===== src/rtl/alu_instr_sequencer.sv =====
// Fetch + R-format ALU execute control-step sequencer for the single-bus datapath.
// Optional SEQ_SINGLE_STEP_EN adds a step input gating every non-IDLE transition.
module alu_instr_sequencer #(
    parameter int OPCODE_W    = 5,
    parameter int ALU_SEL_W   = 4,
    parameter int MEM_TIMEOUT = 15
) (
    input  logic                 clk,
    input  logic                 clr,
`ifdef SEQ_SINGLE_STEP_EN
    input  logic                 step,
`endif
    input  logic                 start,
    input  logic [OPCODE_W-1:0]  ir_opcode,
    input  logic                 mem_ready,
    output logic                 pc_out,
    output logic                 mar_in,
    output logic                 inc_pc,
    output logic                 z_in,
    output logic                 zlow_out,
    output logic                 pc_in,
    output logic                 mem_read,
    output logic                 mdr_in,
    output logic                 mdr_out,
    output logic                 ir_in,
    output logic                 y_in,
    output logic                 gra,
    output logic                 grb,
    output logic                 grc,
    output logic                 r_in,
    output logic                 r_out,
    output logic [ALU_SEL_W-1:0] alu_sel,
    output logic                 busy,
    output logic                 done,
    output logic                 fault
);

    typedef enum logic [3:0] {
        S_IDLE,
        S_T0,
        S_T1,
        S_T2,
        S_T3,
        S_T4,
        S_T5,
        S_DONE
    } state_t;

    localparam logic [3:0] TMO_LAST = 4'(MEM_TIMEOUT - 1);

    state_t               state_q, state_d;
    logic [3:0]           cnt_q, cnt_d;
    logic [ALU_SEL_W-1:0] op_q, op_d;
    logic                 fault_q, fault_d;
    logic                 op_legal;
    logic [ALU_SEL_W-1:0] op_dec;
    logic                 adv;

`ifdef SEQ_SINGLE_STEP_EN
    assign adv = step;
`else
    assign adv = 1'b1;
`endif

    always_comb begin
        op_legal = 1'b1;
        op_dec   = '0;
        unique case (ir_opcode)
            OPCODE_W'(0): op_dec = ALU_SEL_W'(0);
            OPCODE_W'(1): op_dec = ALU_SEL_W'(1);
            OPCODE_W'(2): op_dec = ALU_SEL_W'(2);
            OPCODE_W'(3): op_dec = ALU_SEL_W'(3);
            OPCODE_W'(4): op_dec = ALU_SEL_W'(4);
            OPCODE_W'(5): op_dec = ALU_SEL_W'(5);
            default:      op_legal = 1'b0;
        endcase
    end

    always_comb begin
        state_d = state_q;
        cnt_d   = cnt_q;
        op_d    = op_q;
        fault_d = fault_q;
        unique case (state_q)
            S_IDLE: begin
                if (start && !fault_q) begin
                    state_d = S_T0;
                    cnt_d   = '0;
                end
            end
            S_T0: if (adv) state_d = S_T1;
            S_T1: begin
                // mem_ready is checked first so it wins on the timeout edge
                if (adv) begin
                    if (mem_ready) begin
                        state_d = S_T2;
                        cnt_d   = '0;
                    end else if (cnt_q == TMO_LAST) begin
                        state_d = S_IDLE;
                        cnt_d   = '0;
                        fault_d = 1'b1;
                    end else begin
                        cnt_d = cnt_q + 4'd1;
                    end
                end
            end
            S_T2: if (adv) state_d = S_T3;
            S_T3: begin
                if (adv) begin
                    if (op_legal) begin
                        op_d    = op_dec;
                        state_d = S_T4;
                    end else begin
                        fault_d = 1'b1;
                        state_d = S_IDLE;
                    end
                end
            end
            S_T4:   if (adv) state_d = S_T5;
            S_T5:   if (adv) state_d = S_DONE;
            S_DONE: if (adv) state_d = S_IDLE;
            default: state_d = S_IDLE;
        endcase
    end

    always_ff @(posedge clk or negedge clr) begin
        if (!clr) begin
            state_q <= S_IDLE;
            cnt_q   <= '0;
            op_q    <= '0;
            fault_q <= 1'b0;
        end else begin
            state_q <= state_d;
            cnt_q   <= cnt_d;
            op_q    <= op_d;
            fault_q <= fault_d;
        end
    end

    always_comb begin
        pc_out   = 1'b0;
        mar_in   = 1'b0;
        inc_pc   = 1'b0;
        z_in     = 1'b0;
        zlow_out = 1'b0;
        pc_in    = 1'b0;
        mem_read = 1'b0;
        mdr_in   = 1'b0;
        mdr_out  = 1'b0;
        ir_in    = 1'b0;
        y_in     = 1'b0;
        gra      = 1'b0;
        grb      = 1'b0;
        grc      = 1'b0;
        r_in     = 1'b0;
        r_out    = 1'b0;
        alu_sel  = '0;
        unique case (1'b1)
            (state_q == S_T0): begin
                pc_out = 1'b1;
                mar_in = 1'b1;
                inc_pc = 1'b1;
                z_in   = 1'b1;
            end
            (state_q == S_T1): begin
                // PC is loaded only on the first T1 cycle
                zlow_out = 1'b1;
                pc_in    = (cnt_q == 4'd0);
                mem_read = 1'b1;
                mdr_in   = 1'b1;
            end
            (state_q == S_T2): begin
                mdr_out = 1'b1;
                ir_in   = 1'b1;
            end
            (state_q == S_T3): begin
                grb   = op_legal;
                r_out = op_legal;
                y_in  = op_legal;
            end
            (state_q == S_T4): begin
                grc     = 1'b1;
                r_out   = 1'b1;
                z_in    = 1'b1;
                alu_sel = op_q;
            end
            (state_q == S_T5): begin
                zlow_out = 1'b1;
                gra      = 1'b1;
                r_in     = 1'b1;
            end
            default: ;
        endcase
    end

    assign busy  = (state_q != S_IDLE);
    assign done  = (state_q == S_DONE);
    assign fault = fault_q;

endmodule

===== config.mk =====
export PLATFORM = asap7
export DESIGN_NAME = alu_instr_sequencer
export DESIGN_NICKNAME = d
export VERILOG_FILES = /design/src/rtl/alu_instr_sequencer.sv
export SDC_FILE = /design/constraint.sdc
export NUM_CORES = 1
export LEC_CHECK = 0
export BUFFER_PORTS_ARGS = -buffer_cell BUFx2_ASAP7_75t_R
export CAP_MARGIN = 20
export CORE_UTILIZATION = 49
export CORNER = BC
export CTS_CLUSTER_DIAMETER = 40
export CTS_CLUSTER_SIZE = 8
export DETAILED_ROUTE_END_ITERATION = 8
export GPL_TIMING_DRIVEN = 0
export PLACE_DENSITY_LB_ADDON = 0.12
export SYNTH_ARGS = -nofsm -noshare
export SYNTH_HDL_FRONTEND = slang
export SYNTH_SLANG_ARGS = --single-unit

===== constraint.sdc =====
# times in ps, capacitances in fF
create_clock -name clk -period 250 [get_ports clk]
set_clock_uncertainty 20 [all_clocks]
set_input_delay 37.5 -clock clk [delete_from_list [all_inputs] [get_ports clk]]
set_output_delay 37.5 -clock clk [all_outputs]
set_load 1 [all_outputs]

==> impl_metrics.yaml, run 1 <==
die:
  core_area_um2: 21.8
  die_x_um: 6.79
  fp-row-count: 17
  start_util: 0.515
  dieArea_um2: 46.1
  die_h_um: 6.79
  io_pins: 32
clocking:
  cts.htree.levels: 1
  clk_latency_ps: 30
  cts_buffer_depth: 2
  numCtsBuffers: 3
  cts_tree: "done"
  cts.clk_slew.worst_paths_ps: 16
  cts_root_buf: "BUFx2"
  cts.sinks: 11
routing:
  vias_per_cell: 5.63
  routed_wl_um: 233
  drt_pass1_iterations: 2
  vias: 963
  drc: 0
  post_drt_wl_per_cell_um: 1.36
  drtIter0Drc: 18
  antenna_left: 0
synth:
  synth_seq_cells: 11
  syn_inst: 88
  avgSynthCellArea_um2: 0.128
  yosys_warnings: 1
  synth_cell_types: 27
  seq_area_frac_synth: 0.371
  netlist_area_um2: 11.2
sta:
  finalCritPeriodShare: 0.982
  rsz0062_at_grt: "false"
  worst_slack_ps: 4.54
  fin_crit_ps: 245
  fmax_mhz: 4070
  finalSetupTns_ps: 0
  drv_slew: 0
  worstMarginPinSlew_ps: 37.7
  hold_violations: 0
  finalSetupViolCount: 0
  slew_headroom: 0.882
layout:
  antenna_cells: 0
  final_layout_size_suffix_gt1_frac: 0.526
  areaGrowthSynthToFinish_pct: 38.4
  final_cell_mix: "44 x BUFx2, 11 x DFFASRHQNx1, 11 x TIEHIx1"
  instances_no_fill: 171
  finish.utilization: 0.713
  fillers: 133
  nets: 147
  layout_commonest_cell: "BUFx2"
worst_setup_path:
  cp_max_fo: 8
  crit_arrival_ps: 188
  crit_required_ps: 193
  rrSetupSlack_ps: 66
  crit_chain: "BUFx6f, INVx4, OR5x1, BUFx6f, NOR2x2, OR2x2, BUFx2"
  path_class: "reg2out"
  max_stage_delay_ps: 43
  end_kind: "primary output"
  critPathLaunchType: "flip-flop"
  cp_common_cell: "BUFx6f"
  slowest_stage: "DFFASRHQNx1"
pwr:
  switching_power_uw: 181
  power_uw: 458
  comb_power_share: 0.640
  p_leak_uw: 0.00846
  p_int_uw: 277
  peakVddDrop_v: 0.0116
  switching_share: 0.396
  seq_power_share: 0.264
  p_clk_frac: 0.096
  power_density_nw_per_um2: 29500
job:
  maxCapViolCount: 0
global_route:
  grt_max_degree: 12
  grt-ovfl-total: 0
  grt_usage: 0.0658
  grt_pass1_wl_um: 376
  grt_pass1_vias: 899
placed_design:
  dp_slack_ps: 38.8
  dp_hpwl_um: 185
  place_inst: 162
  place_congestion: 0.510
  numPortBuffers: 30
worst_hold_path:
  min_path_type: "in2reg"
run_status:
  status: "finished clean"
==> final cells by class <==
type,count,area [um^2],share of cell area
Multi-Input combinational cell,55,5.58,0.359
Sequential cell,11,4.17,0.268
Timing Repair Buffer,35,2.60,0.167
Tap cell,34,0.991,0.0637
Buffer,11,0.962,0.0619
Tie cell,12,0.525,0.0337
Inverter,9,0.437,0.0281
Clock buffer,4,0.292,0.0187
==> synth_stat cells (all sizes together) <==
master | number | share of area
DFFASRHQN | 11 | 0.37
AND5 | 1 | 0.010
OA21 | 6 | 0.054
AND2 | 6 | 0.047
TIEHI | 1 | 0.0039
OR3 | 4 | 0.031
BUF | 11 | 0.086
AO21 | 8 | 0.064
OA31 | 1 | 0.019
NAND2 | 6 | 0.047
XOR2 | 1 | 0.014
AND3 | 4 | 0.031
INV | 9 | 0.039
AO221 | 1 | 0.014
OA211 | 1 | 0.010
AOI22 | 1 | 0.013
OAI21 | 4 | 0.042
OR5 | 3 | 0.031
AND4 | 1 | 0.0091
NOR2 | 4 | 0.036
TIELO | 1 | 0.0039
OR2 | 3 | 0.023
==> worst paths after layout <==
path,startpoint,end,cells past startpoint
setup / recovery,state_q[0],r_out,7
hold / removal,ir_opcode[2],op_q[2],2
setup reg to reg,state_q[0],cnt_q[2],6
hold reg to reg,op_q[0],op_q[0],2
max in group asynchronous,clr,cnt_q[1],3
min in group asynchronous,clr,op_q[2],3
==> power by group through the flow <==
stage | clock (uW) | combinational [uW] | sequential, uW
5_1_grt | 46.1 | 306 | 122
4_1_cts | 44.5 | 281 | 121
3_3_place_gp | 0 | 277 | 122
2_1_floorplan | 0 | 213 | 120
6_report | 44.2 | 293 | 121
3_5_place_dp | 0 | 279 | 122
==> flip-flops by register name (all words and copies together) (netlist names) <==
register	flops
fault	1
cnt_q	4
state_q	3
op_q	3
==> metrics by stage <==
stage | area (um^2) | hold WS, ps
finish | 15.6 | 3.69
global route | 15.6 | 3.84
CTS | 15.3 | 3.96
detailed placement | 14.9 | 22.1
global placement | 14.9 | 22.2
floorplan | 11.7 | 0.597
==> routing by layer <==
metal / vias to the layer above / routed length (um) / GRT usage
M7: - / 0 / 0
M6: 0 / 0 / 0
M5: 0 / 18 / 0.0276
M4: 23 / 31 / 0.0414
M3: 65 / 100 / 0.118
M2: 499 / 83 / 0.139
M1: 376 / - / -
==> worst max-delay path: cells and delay by family, from the launching register on <==
kind / cells / cell delay, ps
AND/OR/NAND/NOR: 3 / 59
buffers and inverters: 4 / 53
flip-flops: 1 / 43
==> cells by family (layout without fill, tap and decap cells) <==
logic type | count (synthesis) | count (layout) | share of synthesized area
AOI/OAI and AO/OA | 22 | 22 | 0.217
xor gates and xnor gates | 1 | 1 | 0.0143
buffers and inverters | 20 | 59 | 0.125
DFF | 11 | 11 | 0.371
other | 2 | 12 | 0.00778
and+or+nand+nor | 32 | 32 | 0.266
==> repair_timing <==
item | in CTS | in global routing
resized for setup | 0 | 0
setup endpoints to repair | 0 | 1
setup buffers | 0 | 3
hold endpoints to repair | 11 | 0
hold buffers | 2 | 0
No activity file was read; power rests on OpenSTA's default activity.
==> inputs of run 2 (changes only) <==
- ABC_AREA: unset -> 1
- CORE_UTILIZATION: 49 -> 51
==> run 2 against run 1 <==
Net effect:
- clock power fell by 2%
- critical path depth fell by 1
- highest routed layer unchanged
- largest power group is now sequential cells
- power fell by 78%
- synthesized area rose by 15%
- die area rose by 7.3%
==> impl_metrics.yaml, run 2 <==
clocking:
  cts_tree: "done"
  cts_buffer_depth: 2
  cts.htree.levels: 1
  cts_root_buf: "BUFx2"
  clk_latency_ps: 29
  cts.clk_slew.worst_paths_ps: 15
  numCtsBuffers: 3
  cts.sinks: 11
synth:
  synthTopCellsByCount: "15 x INVx1, 15 x NAND2x1, 11 x DFFASRHQNx1"
  yosys.area.top_type: "DFFASRHQNx1"
  yosys-top-cells-area: "DFFASRHQNx1 32%, NAND2x1 10%, OAI21x1 7.2%, NOR2x1 6.8%, INVx1 5.1%"
  synth_cell_types: 24
  netlist_area_um2: 12.9
  synth-main-ff-cell: "DFFASRHQNx1"
  syn_inst: 107
  synth_seq_cells: 11
  avgSynthCellArea_um2: 0.121
  yosys_warnings: 1
  synth_top_cell_area_share: 0.323
  async_flop_share: 1.00
  seq_area_frac_synth: 0.323
layout:
  final_layout_size_suffix_gt1_frac: 0.452
  final_cell_mix: "44 x BUFx2, 15 x INVx1, 15 x NAND2x1"
  areaGrowthSynthToFinish_pct: 33.2
  fillers: 132
  largest_register: "cnt_q"
  antenna_cells: 0
  nets: 165
  reg_top3: "cnt_q: 4 flops, op_q: 3 flops, state_q: 3 flops"
  layout_commonest_cell: "BUFx2"
  instances_no_fill: 191
  largest_reg_flops: 4
die:
  start_util: 0.535
  io_pins: 32
  die_h_um: 7.03
  die_x_um: 7.03
  core_area_um2: 24.1
  dieArea_um2: 49.4
  fp-row-count: 18
sta:
  hold_violations: 0
  fin_crit_ps: 242
  rsz0062_at_grt: "false"
  finalSetupViolCount: 0
  finalSetupTns_ps: 0
  slew_headroom: 0.864
  drv_slew: 0
  fmax_mhz: 4130
  finalCritPeriodShare: 0.969
  worstMarginPinSlew_ps: 43.6
  worst_slack_ps: 7.67
worst_setup_path:
  path_class: "reg2out"
  crit_arrival_ps: 185
  cp_max_fo: 6
  rrSetupSlack_ps: 70
  timing.rr.start: "state_q[0]"
  crit_required_ps: 193
  end_kind: "primary output"
  reg2reg_depth: 5
  timing.rr.end: "cnt_q[0]"
  critPathLaunchType: "flip-flop"
  crit_path_end: "y_in"
  cp-startpoint: "state_q[0]"
pwr:
  power_density_nw_per_um2: 5770
  peakVddDrop_v: 0.00201
  switching_share: 0.299
  p_clk_frac: 0.434
  switching_power_uw: 29.7
  seq_power_share: 0.449
  comb_power_share: 0.117
  p_leak_uw: 0.0108
  p_int_uw: 69.5
routing:
  wl_m2_um: 82
  routed_wl_um: 229
  drt_pass1_iterations: 2
  vias_per_cell: 5.08
  wl_m3_um: 106
  post_drt_wl_per_cell_um: 1.20
  drtIter0Drc: 2
  wl_m4_um: 24
  vias: 970
  antenna_left: 0
  drc: 0
placed_design:
  dp_hpwl_um: 194
  place_inst: 183
  place_congestion: 0.486
  numPortBuffers: 30
  dp_slack_ps: 30.4
job:
  maxCapViolCount: 0
global_route:
  grt_max_degree: 12
  grt_usage: 0.0611
  grt_pass1_wl_um: 398
  grt_pass1_vias: 980
  grt-ovfl-total: 0
worst_hold_path:
  min_path_type: "in2reg"
run_status:
  status: "finished clean"
==> run 2: power by group through the flow <==
stage | Clock [uW] | Combinational (uW) | Sequential [uW]
floorplan | 0 | 5.82 | 45.7
detailed placement | 0 | 10.9 | 45.7
global placement | 0 | 10.7 | 45.7
global route | 46.5 | 12.3 | 44.5
finish | 43.1 | 11.6 | 44.5
CTS | 44.0 | 11.5 | 44.5
==> run 2: critical path, stage by stage, from the launching register on <==
cell         delay [ps]
DFFASRHQNx1          59
INVx4                16
NOR2x2               20
INVx4                10
NOR2x2               14
BUFx2                19
BUFx2                13
==> run 2: worst min-delay path by stage <==
stage / from / to / slack, ps / depth (start not counted)
after detailed placement: op_q[1] / op_q[1] / 18 / 1
after floorplan: clr / cnt_q[0] / 0.6 / 0
after global routing: ir_opcode[0] / op_q[0] / 0.2 / 3
after global placement: op_q[1] / op_q[1] / 17 / 1
after CTS: ir_opcode[0] / op_q[0] / 1 / 3
final: ir_opcode[0] / op_q[0] / 2 / 3
==> run 2: cell type report <==
cell class / count / area, um^2 / share of cell area
inverters: 19 / 0.977 / 0.0568
flip-flops and latches: 11 / 4.17 / 0.242
clock buffers: 4 / 0.292 / 0.0169
repair buffers: 34 / 2.51 / 0.146
multi-input cells: 65 / 6.84 / 0.397
well taps: 36 / 1.05 / 0.0610
tie cells: 12 / 0.525 / 0.0305
plain buffers: 10 / 0.846 / 0.0492
==> run 2: repair_timing <==
item,4_1_cts,5_1_grt
gates resized for setup,0,0
setup buffers,1,1
hold endpoints to repair,11,0
cloned,0,0
endpoints found under the setup margin,1,1
hold buffers,2,0
==> run 2: logic make-up after synthesis <==
logic type      share of synthesized area
compound gates                      0.150
xor+xnor                           0.0248
buf+inv                             0.141
flops                               0.323
other cells                       0.00677
simple gates                        0.354
==> run 2: metal layers <==
| metal | GRT usage | vias up | part of all wire |
|---|---|---|---|
| M7 | 0 | - | 0 |
| M6 | 0 | 0 | 0 |
| M5 | 0.0350 | 0 | 0.066 |
| M4 | 0.0217 | 21 | 0.10 |
| M3 | 0.118 | 51 | 0.46 |
| M2 | 0.128 | 500 | 0.36 |
| M1 | - | 398 | - |
==> run 2: through the flow <==
step | area, um^2 | power (uW) | hold slack, ps | util
finish | 17.2 | 99.2 | 1.84 | 0.713
global route | 17.2 | 103 | 0.186 | 0.713
CTS | 17.1 | 100 | 1.26 | 0.709
detailed placement | 16.6 | 56.6 | 18.0 | 0.687
global placement | 16.6 | 56.4 | 17.4 | 0.687
floorplan | 13.4 | 51.5 | 0.597 | -
==> inputs of run 3 (changes only) <==
- CORE_MARGIN: unset -> 1
- PLACE_DENSITY: unset -> 0.78
- PLACE_DENSITY_LB_ADDON: 0.12 -> unset
==> run 3 against run 2 <==
Net effect:
- clock-buffer cell count did not move
- cell count did not move
- utilization unchanged
- via count up 0.10%
- register-to-register slack improved by 2 ps
- power rose by 0.64%
- sequential power is essentially flat
- non-clock buffer count did not move
==> impl_metrics.yaml, run 3 (synthesis gave the netlist of run 2 again) <==
routing:
  routed_wl_um: 239
  drc: 0
  vias_per_cell: 5.08
  vias: 971
  antenna_left: 0
  drtIter0Drc: 23
  drt_pass1_iterations: 2
  post_drt_wl_per_cell_um: 1.25
worst_setup_path:
  cp-startpoint: "state_q[1]"
  crit_arrival_ps: 185
  cp_max_fo: 7
  reg2reg_depth: 5
  crit_required_ps: 193
  crit_path_end: "y_in"
  rrSetupSlack_ps: 72
  end_kind: "primary output"
  timing.rr.end: "cnt_q[0]"
  timing.rr.start: "state_q[2]"
  path_class: "reg2out"
  critPathLaunchType: "flip-flop"
layout:
  largest_reg_flops: 4
  final_layout_size_suffix_gt1_frac: 0.452
  areaGrowthSynthToFinish_pct: 33.2
  largest_register: "cnt_q"
  reg_top3: "cnt_q: 4 flops, op_q: 3 flops, state_q: 3 flops"
  design_area_um2: 17.2
  nets: 165
  final_cell_mix: "44 x BUFx2, 15 x INVx1, 15 x NAND2x1"
  layout_commonest_cell: "BUFx2"
  antenna_cells: 0
global_route:
  grt.busiest_layer: "M2"
  grtUsagem3: 0.119
  grt_use_m4: 0.0242
  grt_usage: 0.0628
  grt_pass1_vias: 931
  grt-ovfl-total: 0
  grt_max_degree: 12
  grt_pass1_wl_um: 405
  use_m2: 0.132
die:
  dieArea_um2: 49.4
  die_h_um: 7.03
  die_x_um: 7.03
  core_area_um2: 24.1
  fp-row-count: 18
  io_pins: 32
  start_util: 0.535
placed_design:
  dp_hpwl_um: 197
  place_congestion: 0.482
  numPortBuffers: 30
  dp_slack_ps: 29.7
  place_area_um2: 16.6
pwr:
  power_density_nw_per_um2: 5800
  comb_power_share: 0.117
  p_clk_frac: 0.437
  seq_power_share: 0.446
  switching_share: 0.304
  power_uw: 99.8
  p_int_uw: 69.5
  switching_power_uw: 30.3
  p_leak_uw: 0.0108
  peakVddDrop_v: 0.00189
sta:
  worst_slack_ps: 7.96
  finalSetupTns_ps: 0
  fin_crit_ps: 242
  slew_headroom: 0.865
  worstMarginPinSlew_ps: 43.3
  rsz0062_at_grt: "false"
  finalCritPeriodShare: 0.968
  fmax_mhz: 4130
  hold_violations: 0
  drv_slew: 0
  finalSetupViolCount: 0
worst_hold_path:
  min_path_type: "in2reg"
clocking:
  cts.htree.levels: 1
  cts_root_buf: "BUFx2"
  cts-resized-gates: 0
  cts.clk_slew.worst_paths_ps: 16
  cts_buffer_depth: 2
  clk_latency_ps: 30
  cts.sinks: 11
  numCtsBuffers: 3
  cts_tree: "done"
job:
  maxCapViolCount: 0
run_status:
  status: "finished clean"
run 3: worst min-delay path by stage:
| stage | from | to | cells past startpoint | slack, ps |
|---|---|---|---|---|
| after floorplan | clr | cnt_q[0] | 0 | 0.6 |
| after global placement | op_q[1] | op_q[1] | 1 | 17 |
| after detailed placement | op_q[1] | op_q[1] | 1 | 18 |
| after CTS | ir_opcode[0] | op_q[0] | 3 | 1 |
| after global routing | ir_opcode[0] | op_q[0] | 3 | 1 |
| final | ir_opcode[0] | op_q[0] | 3 | 2 |
run 3: metrics by stage:
stage	std cells	hold WS (ps)	utilization
CTS	190	1.44	0.709
finish	191	1.61	0.713
detailed placement	183	18.2	0.687
global placement	183	17.4	0.687
floorplan	117	0.597	-
global route	191	1.08	0.713
run 3: layout make-up:
| cell class | instances | area [um^2] |
|---|---|---|
| clock buffer | 4 | 0.292 |
| inverter | 19 | 0.977 |
| multi-input combinational | 65 | 6.84 |
| buffer | 10 | 0.846 |
| fill | 155 | 6.94 |
| tap | 36 | 1.05 |
| sequential | 11 | 4.17 |
| tie | 12 | 0.525 |
| timing repair buffer | 34 | 2.51 |
run 3: power groups by stage:
stage               clock [uW]  combinational, uW  sequential (uW)
floorplan                    0               5.82             45.7
global placement             0               10.7             45.7
detailed placement           0               10.8             45.7
CTS                       43.9               11.6             44.5
global route              46.2               12.3             44.5
finish                    43.6               11.7             44.5
run 3: critical path, cell delays in order (launching register included):
cell and delay [ps]:
DFFASRHQNx1 43, BUFx6f 20, NAND2x2 14, NOR2x2 17
INVx4 10, NOR2x2 14, BUFx2 19, BUFx2 13
run 3: what timing repair did:
item | 4_1_cts | 5_1_grt
pin swaps | 0 | 0
endpoints found under the hold margin | 11 | 0
setup buffers | 1 | 1
endpoints found under the setup margin | 1 | 1
hold buffers | 2 | 0
run 3: per-layer routing:
layer  part of all wire  wire length (um)  up-vias
M1                    -                 -      398
M2                 0.37                89      504
M3                 0.46               109       49
M4                0.096                23       20
M5                0.067                16        0
M6                    0                 0        0
M7                    0                 0        -
